[src/rtl/kpn_pkg.sv]
// rtl/kpn_pkg.sv - shared KPN defaults and elaboration-time helpers
package kpn_pkg;

   localparam int KPN_DATA_WIDTH = 16;
   localparam int KPN_FIFO_DEPTH = 8;

   function automatic int clog2(input int value);
      int r;
      r = 0;
      for (int i = 0; i < 31; i++) begin
         if ((1 << i) < value) r = i + 1;
      end
      return r;
   endfunction

endpackage

[src/rtl/kpn_fifo_mem.sv]
// rtl/kpn_fifo_mem.sv - token storage, one write port, one async read port
// Every entry resets to INIT_VALUE; reinit only re-preloads the delay entries.
module kpn_fifo_mem
   import kpn_pkg::*;
#(
   parameter int DATA_WIDTH = KPN_DATA_WIDTH,
   parameter int DEPTH = KPN_FIFO_DEPTH,
   parameter int DELAY_TOKENS = 1,
   parameter logic [DATA_WIDTH-1:0] INIT_VALUE = '0,
   parameter int AW = clog2(DEPTH)
)(
   input  logic                  clk,
   input  logic                  rst,
   input  logic                  reinit,
   input  logic                  we,
   input  logic [AW-1:0]         waddr,
   input  logic [DATA_WIDTH-1:0] wdata,
   input  logic [AW-1:0]         raddr,
   output logic [DATA_WIDTH-1:0] rdata
);

   logic [DATA_WIDTH-1:0] mem [DEPTH];

   always_ff @(posedge clk or posedge rst) begin
      if (rst) begin
         for (int i = 0; i < DEPTH; i++) begin
            mem[i] <= INIT_VALUE;
         end
      end else if (reinit) begin
         for (int i = 0; i < DEPTH; i++) begin
            if (i < DELAY_TOKENS) mem[i] <= INIT_VALUE;
         end
      end else if (we) begin
         mem[waddr] <= wdata;
      end
   end

   assign rdata = mem[raddr];

endmodule

[src/rtl/kpn_delay_fifo.sv]
// rtl/kpn_delay_fifo.sv - KPN z^-D delay node built as a preloaded channel FIFO
// Pointers, occupancy, sticky error and accept logic; storage lives in kpn_fifo_mem.
module kpn_delay_fifo
   import kpn_pkg::*;
#(
   parameter int DATA_WIDTH = KPN_DATA_WIDTH,
   parameter int DEPTH = KPN_FIFO_DEPTH,
   parameter int DELAY_TOKENS = 1,
   parameter logic [DATA_WIDTH-1:0] INIT_VALUE = '0
)(
   input  logic                         clk,
   input  logic                         rst,
   input  logic                         reinit,
   input  logic                         wr,
   input  logic [DATA_WIDTH-1:0]        entry_1,
   output logic                         full,
   input  logic                         rd,
   output logic [DATA_WIDTH-1:0]        output_1,
   output logic                         empty,
   output logic [clog2(DEPTH+1)-1:0]    count,
   output logic                         err
);

   localparam int AW = clog2(DEPTH);
   localparam int CW = clog2(DEPTH + 1);

   if (DEPTH < 2 || (DEPTH & (DEPTH - 1)) != 0) begin : g_bad_depth
      $error("kpn_delay_fifo: DEPTH must be a power of 2 and >= 2");
   end
   if (DELAY_TOKENS < 0 || DELAY_TOKENS > DEPTH) begin : g_bad_delay
      $error("kpn_delay_fifo: DELAY_TOKENS must be within 0..DEPTH");
   end

   logic [AW-1:0] rd_ptr;
   logic [AW-1:0] wr_ptr;
   logic          do_rd;
   logic          do_wr;

   // Flags come only from the registered count, so rd/wr never reach full/empty combinationally.
   assign empty = (count == '0);
   assign full  = (count == CW'(DEPTH));
   assign do_rd = rd & ~empty;
   assign do_wr = wr & (~full | do_rd);

   always_ff @(posedge clk or posedge rst) begin
      if (rst) begin
         rd_ptr <= '0;
         wr_ptr <= AW'(DELAY_TOKENS % DEPTH);
         count  <= CW'(DELAY_TOKENS);
         err    <= 1'b0;
      end else if (reinit) begin
         rd_ptr <= '0;
         wr_ptr <= AW'(DELAY_TOKENS % DEPTH);
         count  <= CW'(DELAY_TOKENS);
      end else begin
         if (do_rd) rd_ptr <= rd_ptr + 1'b1;
         if (do_wr) wr_ptr <= wr_ptr + 1'b1;
         if (do_wr & ~do_rd) begin
            count <= count + 1'b1;
         end else if (do_rd & ~do_wr) begin
            count <= count - 1'b1;
         end
         if ((wr & ~do_wr) | (rd & empty)) err <= 1'b1;
      end
   end

   kpn_fifo_mem #(
      .DATA_WIDTH   (DATA_WIDTH),
      .DEPTH        (DEPTH),
      .DELAY_TOKENS (DELAY_TOKENS),
      .INIT_VALUE   (INIT_VALUE),
      .AW           (AW)
   ) u_mem (
      .clk    (clk),
      .rst    (rst),
      .reinit (reinit),
      .we     (do_wr & ~reinit),
      .waddr  (wr_ptr),
      .wdata  (entry_1),
      .raddr  (rd_ptr),
      .rdata  (output_1)
   );

endmodule

[config.mk]
export PLATFORM = ihp-sg13g2
export DESIGN_NAME = kpn_delay_fifo
export DESIGN_NICKNAME = d
export VERILOG_FILES = /design/src/rtl/kpn_pkg.sv /design/src/rtl/kpn_fifo_mem.sv /design/src/rtl/kpn_delay_fifo.sv
export SDC_FILE = /design/constraint.sdc
export NUM_CORES = 1
export LEC_CHECK = 0
export BUFFER_PORTS_ARGS = -buffer_cell sg13g2_buf_2
export CORE_UTILIZATION = 65
export CTS_BUF_LIST = sg13g2_buf_8
export CTS_CLUSTER_SIZE = 5
export DETAILED_ROUTE_END_ITERATION = 6
export PLACE_DENSITY = 0.88
export REMOVE_ABC_BUFFERS = 1
export SYNTH_ARGS = -nofsm -noshare
export SYNTH_HDL_FRONTEND = slang
export SYNTH_SLANG_ARGS = --single-unit
[constraint.sdc]
create_clock -name clk -period 7.44 [get_ports clk]
set_clock_uncertainty 0.05 [all_clocks]
set_input_delay 0.744 -clock clk [delete_from_list [all_inputs] [get_ports clk]]
set_output_delay 0.744 -clock clk [all_outputs]
set_load 0.01 [all_outputs]
==> results of run 1 <==
## how the worst min path moves through the flow
stage              startpoint        endpoint  slack, ns  cells after the start
2_1_floorplan  u_mem.mem[112]  u_mem.mem[112]       0.24                      1
3_3_place_gp   u_mem.mem[123]  u_mem.mem[123]       0.25                      1
3_5_place_dp   u_mem.mem[119]  u_mem.mem[119]       0.25                      1
4_1_cts        u_mem.mem[119]  u_mem.mem[119]       0.26                      1
5_1_grt        u_mem.mem[127]  u_mem.mem[127]       0.27                      1
6_report       u_mem.mem[120]  u_mem.mem[120]       0.26                      1
## cells in the final DEF, fill, tap and decap left out, types with 4 or more instances in the layout
master / instances
nand3_1: 6
mux2_1: 125
a21o_1: 16
buf_8: 49
nand4_1: 4
nor4_1: 4
nand2_1: 5
buf_2: 43
mux4_1: 32
nor2b_1: 4
o21ai_1: 6
buf_1: 55
nor3_1: 20
inv_1: 34
a21oi_1: 8
dfrbpq_1: 139
mux2_2: 6
nor2_1: 11
## cell usage after synthesis, drive strengths merged
library cell and n:
a21o 16, a21oi 9, a221oi 1, and3 1
and4 1, buf 54, dfrbpq 139, inv 26
mux2 131, mux4 32, nand2 5, nand2b 3
nand3 6, nand3b 2, nand4 4, nor2 11
nor2b 5, nor3 21, nor4 5, o21ai 6
or2 2, xnor2 2
## area by class of cell
class	count	area share [%]
clock inverter	11	0.441
inverter	26	1.08
timing repair buffer	98	5.81
sequential	139	50.1
multi-input combinational	263	34.0
clock buffer	49	8.51
## stage by stage
| stage | area (um^2) | instances | setup slack, ns | hold WS [ns] | total power (uW) |
|---|---|---|---|---|---|
| 3_5_place_dp | 12400 | 526 | 4.86 | 0.252 | 1470 |
| 2_1_floorplan | 11600 | 428 | 4.07 | 0.241 | 1410 |
| 3_3_place_gp | 12400 | 526 | 4.99 | 0.248 | 1460 |
| 4_1_cts | 13600 | 586 | 4.77 | 0.259 | 2210 |
| 6_report | 13600 | 586 | 4.79 | 0.261 | 2210 |
| 5_1_grt | 13600 | 586 | 4.68 | 0.269 | 2270 |
## cell families (layout without fill, tap and decap cells)
| group | after synthesis | after routing |
|---|---|---|
| flops | 139 | 139 |
| buf+inv | 80 | 184 |
| simple gates | 66 | 66 |
| compound gates | 32 | 32 |
| mux | 163 | 163 |
| xor+xnor | 2 | 2 |
## registers in the layout, indices dropped and copies added, names as in the netlist
name	count
u_mem.mem	128
count	4
rd_ptr	3
wr_ptr	3
err	1
## worst reg2reg max path, stage by stage, from the launching register on
cell and delay, ns:
dfrbpq_1 0.19, nor2_1 0.20, nand3_1 0.14, nor3_1 0.50, buf_1 0.29, buf_1 0.23, mux2_1 0.22
## metal layers
layer / routed length [um] / GRT usage (%) / vias up
Metal1: - / - / 2075
Metal3: 9390 / 15.4 / 90
Metal5: 0 / 0 / -
Metal4: 591 / 0.338 / 0
Metal2: 11500 / 25.9 / 2128
## power groups by stage
stage	combinational [uW]	clock, uW	sequential (uW)
after floorplan	165	0	1250
after global placement	214	0	1250
after detailed placement	220	0	1250
after CTS	224	732	1250
after global routing	240	769	1260
final	224	733	1250
==> impl_metrics.json, run 1 <==
{
  "syn_avg_cell_area_um2": 25.6,
  "min_path_type": "flip-flop to flip-flop",
  "switchingPower_uw": 384,
  "endpoint": "output_1[3]",
  "drt_wl_total_um": 21500,
  "wire_per_inst_um": 36.6,
  "finalHoldViolCount": 0,
  "drv_fanout": 1,
  "port_buffers": 43,
  "numCtsBuffers": 49,
  "p_leak_uw": 0.436,
  "syn_inst": 482,
  "cp.required_ns": 6.65,
  "nets": 598,
  "cap_violations": 0,
  "grt_pass1_wl_um": 33500,
  "path_depth": 5,
  "reg2reg_slack_ns": 5.50,
  "fillers": 677,
  "die_area_um2": 29800,
  "grt_max_degree": 17,
  "cts_resized": 0,
  "comb_power_share_pct": 10.2,
  "yosys-top-cells-area": "dfrbpq_1 55%, mux2_1 18%, mux4_1 9.9%",
  "synth_seq_cells": 139,
  "setup-violations-final": 0,
  "synth_xor_area_share_pct": 0.235,
  "clockPowerShare_pct": 33.2,
  "grt_pass1_vias": 4609,
  "gp_congestion": 0.501,
  "path_class": "flip-flop to output pin",
  "area_growth_pct": 10.1,
  "clk_pin_slew_worst_paths_ns": 0.02,
  "post-synth-top-area-cell": "dfrbpq_1",
  "ant_nets": 0,
  "htreeDepth": 5,
  "core_um2": 18700,
  "drt_pass1_iterations": 4,
  "start_util_pct": 66.0,
  "synth_warnings": 1,
  "clock-sinks": 139,
  "cp.arrival_ns": 1.86,
  "num_rows": 36,
  "p_per_area_nw_per_um2": 162,
  "cpMaxStageDelayCell": "buf_1",
  "synthSimpleGateAreaFrac_pct": 5.07,
  "critPathMaxFanout": 8,
  "yosysSeqAreaShare_pct": 55.2,
  "vias": 4293,
  "reg2reg_depth": 6,
  "p_int_uw": 1820,
  "drtIter0Drc": 221,
  "finalCritPeriodShare_pct": 35.6,
  "status": "complete, but fails checks",
  "worstMarginPinSlew_ns": 0.620,
  "rsz0062_at_grt": "no",
  "multi_input_area_um2": 4620,
  "crit_chain": "buf_1 > buf_1 > mux4_1 > mux2_1 > buf_2",
  "synth-compound-area-share_pct": 2.91,
  "violations": "fanout limit",
  "setup.worst_path.start": "rd_ptr[1]",
  "yosysTopAreaCellShare_pct": 55.2,
  "max_stage_delay_ns": 0.35,
  "post-route-min-period_ns": 2.65,
  "crit-reg2reg-launch": "wr_ptr[1]",
  "drive_gt1_share_pct": 18.1,
  "regArea_um2": 6810,
  "max_slew_margin_pct": 75.3,
  "pwr-share-seq_pct": 56.6,
  "track_usage_pct": 10.1,
  "crit_family": "buffers and inverters",
  "setup_tns_ns": 0,
  "cts_setup_buffers": 0,
  "die_height_um": 173,
  "drc": 0,
  "viasPerCell": 7.33,
  "hold_buffers": 0,
  "io-pin-count": 44,
  "diodes": 0,
  "nWellTaps": 0,
  "r2r-end": "u_mem.mem[58]",
  "overflow": 0,
  "endpoint_kind": "output pin",
  "cpMostUsedCell": "buf_1",
  "cts_tree": "done",
  "synthesis.area_um2": 12300,
  "synth_comb_area_leader": "multiplexers",
  "synth_mux_area_share_pct": 29.2,
  "worst_setup_path_start_kind": "flip-flop",
  "root_buffer": "buf_8",
  "fp.dieW_um": 173,
  "max_freq_mhz": 377,
  "clk_path_buf_depth": 3,
  "worst-path-buf-inv": 3,
  "ir_drop_mv": 1.52,
  "swShare_pct": 17.4,
  "antenna_found_initial": 0,
  "drv_slew": 0,
  "finish.utilization_pct": 72.7,
  "hpwl_um": 14500,
  "clock_latency_ns": 0.30,
  "synth.distinct_cells": 32
}
Power figures use the tool's default switching activity.
==> run 2: changes to the inputs <==
- ABC_AREA: not set -> 1
- CORE_UTILIZATION: 65 -> 61
- PLACE_DENSITY: 0.88 -> 0.84
- clock period: 7.44 -> 2.6 ns (I/O delays scaled with it)
==> impl_metrics.json, run 2 <==
{
  "status": "complete, but fails checks",
  "violations": "fanout limit",
  "num_rows": 36,
  "vias": 5774,
  "reg2reg_depth": 13,
  "finalPower_uw": 6750,
  "path_class": "flip-flop to output pin",
  "clk_pin_slew_worst_paths_ns": 0.03,
  "synth_xor_area_share_pct": 0.246,
  "cts_tree": "done",
  "die_height_um": 174,
  "wire_per_inst_um": 27.6,
  "finish.utilization_pct": 71.9,
  "drive_gt1_share_pct": 13.4,
  "numCtsBuffers": 49,
  "stdcell_area_um2": 13600,
  "clock-sinks": 139,
  "critPathMaxFanout": 8,
  "clock_latency_ns": 0.30,
  "syn_avg_cell_area_um2": 16.6,
  "finalCritPeriodShare_pct": 86.7,
  "layout_common_cells": "139 x dfrbpq_1, 137 x o21ai_1, 131 x nand2_1, 84 x inv_1, 81 x buf_1",
  "synthTopCellsByCount": "139 x dfrbpq_1, 137 x o21ai_1, 131 x nand2_1",
  "endpoint_kind": "output pin",
  "finalHoldViolCount": 0,
  "clk_path_buf_depth": 3,
  "cp.required_ns": 2.29,
  "max_slew_margin_pct": 87.9,
  "min_path_type": "primary input to flip-flop",
  "drtIter0Drc": 422,
  "setup.worst_path.start": "rd_ptr[1]",
  "multi_input_area_um2": 4120,
  "die_area_um2": 30300,
  "placed_cells": 792,
  "grt_pass1_wl_um": 37900,
  "hpwl_um": 16700,
  "ir_drop_mv": 9.73,
  "rsz0062_at_grt": "no",
  "crit-reg2reg-launch": "count[0]",
  "drv_slew": 0,
  "largest_register": "u_mem.mem",
  "drt_pass1_iterations": 5,
  "synth_flop_cell": "dfrbpq_1",
  "synth.distinct_cells": 27,
  "cts_resized": 0,
  "nWellTaps": 0,
  "syn_inst": 709,
  "synth_comb_area_leader": "compound AO/OA/AOI/OAI gates",
  "ant_nets": 0,
  "synthesis.area_um2": 11800,
  "drc": 0,
  "synth.most_common_cell": "dfrbpq_1",
  "hold_buffers": 0,
  "start_util_pct": 62.4,
  "synth-compound-area-share_pct": 19.5,
  "port_buffers": 43,
  "drt_wl_total_um": 23500,
  "p_per_area_nw_per_um2": 497,
  "reg_top3": "u_mem.mem (128), count (4)",
  "synth_warnings": 1,
  "largest_register_ffs": 128,
  "finalNonFillerCells": 852,
  "setup_tns_ns": 0,
  "diodes": 0,
  "fillers": 818,
  "htreeDepth": 5,
  "viasPerCell": 6.78,
  "grt_pass1_vias": 5756,
  "setup-violations-final": 0,
  "cts_setup_buffers": 0,
  "gp_congestion": 0.478,
  "hold_depth": 3,
  "drv_fanout": 1,
  "cap_violations": 0,
  "nets": 864,
  "synthSimpleGateAreaFrac_pct": 13.9,
  "layout_commonest_cell": "dfrbpq_1",
  "postPlaceCellArea_um2": 12400,
  "worstMarginPinSlew_ns": 0.304,
  "root_buffer": "buf_8",
  "synth_seq_cells": 139,
  "p_leak_uw": 0.427,
  "yosysSeqAreaShare_pct": 57.8,
  "regArea_um2": 6810,
  "cp.arrival_ns": 1.94,
  "area_growth_pct": 15.2,
  "yosysTopAreaCellShare_pct": 57.8,
  "worst_setup_path_start_kind": "flip-flop",
  "post-synth-top-area-cell": "dfrbpq_1",
  "fp.dieW_um": 174,
  "core_um2": 18900,
  "overflow": 0,
  "track_usage_pct": 10.5,
  "io-pin-count": 44,
  "antenna_found_initial": 0,
  "max_freq_mhz": 444,
  "grt_max_degree": 17,
  "post-route-min-period_ns": 2.25,
  "yosys-top-cells-area": "dfrbpq_1 58%, o21ai_1 11%, nand2_1 8.1%",
  "synth_mux_area_share_pct": 1.39,
  "hold_path.startpoint": "entry_1[9]"
}
==> run 2: cell count changes in the layout (fill, tap and decap cells not counted), sizes merged, moves of 10 or more <==
| cell | before | now |
|---|---|---|
| a21o | 16 | 6 |
| a21oi | 9 | 49 |
| a221oi | 1 | 24 |
| a22oi | 0 | 17 |
| buf | 147 | 175 |
| inv | 37 | 87 |
| mux2 | 131 | 9 |
| mux4 | 32 | 0 |
| nand2 | 5 | 140 |
| nor2 | 11 | 36 |
| nor3 | 21 | 6 |
| o21ai | 6 | 137 |
==> run 2: logic make-up (layout without fill, tap and decap cells) <==
logic type,count (synthesis),count (layout)
and+or+nand+nor,207,207
muxes,9,9
xor gates and xnor gates,2,2
AOI/OAI and AO/OA,233,233
buffers and inverters,119,262
DFF,139,139
==> run 2: final timing paths <==
path / to / slack [ns]
worst max register to register: u_mem.mem[32] / 0.89
max in group asynchronous: u_mem.mem[93] / 1.46
worst max-delay path: output_1[7] / 0.35
min in group asynchronous: u_mem.mem[62] / 0.22
worst min register to register: u_mem.mem[57] / 0.24
worst min-delay path: u_mem.mem[105] / 0.09
==> run 2: final cells by class <==
type | count | area share, %
clock buffer | 49 | 8.51
clock inverter | 11 | 0.441
inverter | 76 | 3.17
multi-input combinational | 451 | 30.4
sequential | 139 | 50.2
timing repair buffer | 126 | 7.34
==> run 2: worst max-delay path: stages (launching register included) <==
cell and delay (ns):
dfrbpq_1 0.25, buf_1 0.17, nand2_1 0.18, inv_1 0.21, buf_1 0.24, buf_1 0.21
a22oi_1 0.09, a21o_1 0.13, o21ai_1 0.05, buf_2 0.11
==> run 2: where the power goes <==
group	total (uW)	switching, uW	internal [uW]
registers	3710	173	3530
clock network	2090	697	1390
logic	961	578	383
==> run 2: through the flow <==
step | hold slack (ns) | setup slack, ns
after floorplan | 0.216 | -0.290
after global placement | 0.224 | 0.812
after detailed placement | 0.231 | 0.737
after CTS | 0.0847 | 0.384
after global routing | 0.0861 | 0.234
final | 0.0945 | 0.345
==> run 2: layer usage <==
layer / routed length (um) / part of all wire, % / vias up / GRT usage (%)
Metal1: - / - / 2789 / -
Metal2: 12200 / 52 / 2731 / 27.7
Metal3: 9930 / 42 / 252 / 15.5
Metal4: 1380 / 5.9 / 2 / 0.403
Metal5: 2 / 0.0085 / - / 0
==> run 3: changes to the inputs <==
- CORE_UTILIZATION: 61 -> 60
- PLACE_DENSITY: 0.84 -> 0.82
- SLEW_MARGIN: not set -> 10
==> impl_metrics.json, run 3 (synthesis gave the netlist of run 2 again) <==
{
  "fp.dieW_um": 175,
  "drc": 0,
  "grt_max_degree": 17,
  "worstMarginPinSlew_ns": 0.280,
  "cp.arrival_ns": 1.93,
  "place_ws_ns": 0.797,
  "grt_pass1_wl_um": 38100,
  "whs_ns": 0.0957,
  "min_path_type": "primary input to flip-flop",
  "track_usage_pct": 10.6,
  "post-route-min-period_ns": 2.24,
  "clock_latency_ns": 0.29,
  "reg2reg_depth": 11,
  "drt_pass1_iterations": 4,
  "io-pin-count": 44,
  "antenna_found_initial": 0,
  "clk_path_buf_depth": 3,
  "finalCritPeriodShare_pct": 86.1,
  "hpwl_um": 17200,
  "core_um2": 19000,
  "cap_violations": 0,
  "drv_slew": 0,
  "start_util_pct": 62.0,
  "fin_ws_ns": 0.362,
  "hold_buffers": 0,
  "area_growth_pct": 15.1,
  "wire_per_inst_um": 27.8,
  "reg_top3": "u_mem.mem (128), count (4)",
  "vias": 5734,
  "clock-sinks": 139,
  "die_area_um2": 30700,
  "drv_fanout": 1,
  "endpoint_kind": "output pin",
  "layout_common_cells": "139 x dfrbpq_1, 137 x o21ai_1, 131 x nand2_1, 84 x inv_1, 80 x buf_1",
  "cts_tree": "done",
  "cts_resized": 0,
  "finalNonFillerCells": 851,
  "path_class": "flip-flop to output pin",
  "r2r-end": "u_mem.mem[98]",
  "hold_path.startpoint": "entry_1[13]",
  "grt_pass1_vias": 5743,
  "postPlaceCellArea_um2": 12400,
  "port_buffers": 43,
  "worstHoldEndpoint": "u_mem.mem[109]",
  "p_per_area_nw_per_um2": 498,
  "root_buffer": "buf_8",
  "max_freq_mhz": 447,
  "cp.required_ns": 2.29,
  "largest_register": "u_mem.mem",
  "diodes": 0,
  "ir_drop_mv": 4.59,
  "gp_congestion": 0.485,
  "ant_nets": 0,
  "htreeDepth": 5,
  "crit-reg2reg-launch": "count[0]",
  "placed_cells": 791,
  "hold_depth": 3,
  "worst_setup_path_start_kind": "flip-flop",
  "violations": "fanout limit",
  "rsz0062_at_grt": "no",
  "setup-violations-final": 0,
  "status": "complete, but fails checks",
  "drive_gt1_share_pct": 13.4,
  "nWellTaps": 0,
  "drt_wl_total_um": 23700,
  "drtIter0Drc": 401,
  "setup_tns_ns": 0,
  "numCtsBuffers": 49,
  "nets": 863,
  "num_rows": 36,
  "stdcell_area_um2": 13600,
  "largest_register_ffs": 128,
  "reg2reg_slack_ns": 0.90,
  "cts_setup_buffers": 0,
  "finalHoldViolCount": 0,
  "critPathMaxFanout": 7,
  "clk_pin_slew_worst_paths_ns": 0.03,
  "p_leak_uw": 0.434,
  "overflow": 0,
  "viasPerCell": 6.74,
  "die_height_um": 175,
  "max_slew_margin_pct": 88.8,
  "layout_commonest_cell": "dfrbpq_1"
}
-- run 3: power by group --
part | internal [uW] | switching [uW]
Combinational | 383 | 575
Clock | 1390 | 699
Sequential | 3530 | 175
Total | 5300 | 1450
-- run 3: per-stage QoR --
| step | total power, uW | util [%] |
|---|---|---|
| floorplan | 4300 | - |
| global placement | 4610 | 65.0 |
| detailed placement | 4670 | 65.0 |
| CTS | 6750 | 71.4 |
| global route | 7020 | 71.4 |
| finish | 6750 | 71.4 |
-- run 3: critical path, stage by stage, from the launching register on --
cell      delay [ns]
dfrbpq_1        0.23
buf_1           0.19
nand2_1         0.19
inv_1           0.21
buf_1           0.23
buf_1           0.20
a221oi_1        0.13
a22oi_1         0.13
buf_2           0.12
-- run 3: per-layer routing --
metal,GRT usage (%),wire (um),up-vias
Metal5,0,32,-
Metal4,0.221,1260,6
Metal3,16.2,10100,228
Metal2,27.4,12300,2719
Metal1,-,-,2781
-- run 3: final cells by class --
type / count / area, um^2
clock buffer: 49 / 1160
clock inverter: 11 / 59.9
fill: 848 / 5440
inverter: 76 / 430
multi-input combinational: 451 / 4120
sequential: 139 / 6810
timing repair buffer: 125 / 989
-- run 3: how the worst max path moves through the flow --
stage                          from  cells after the start  slack, ns      endpoint
after floorplan                 rst                      1      -0.29      count[0]
after global routing      rd_ptr[0]                      8       0.24   output_1[2]
final                     rd_ptr[0]                      8       0.36   output_1[2]
after global placement    rd_ptr[0]                      8       0.94  output_1[13]
after detailed placement  rd_ptr[1]                      8       0.80   output_1[2]
after CTS                 rd_ptr[0]                      8       0.41   output_1[2]
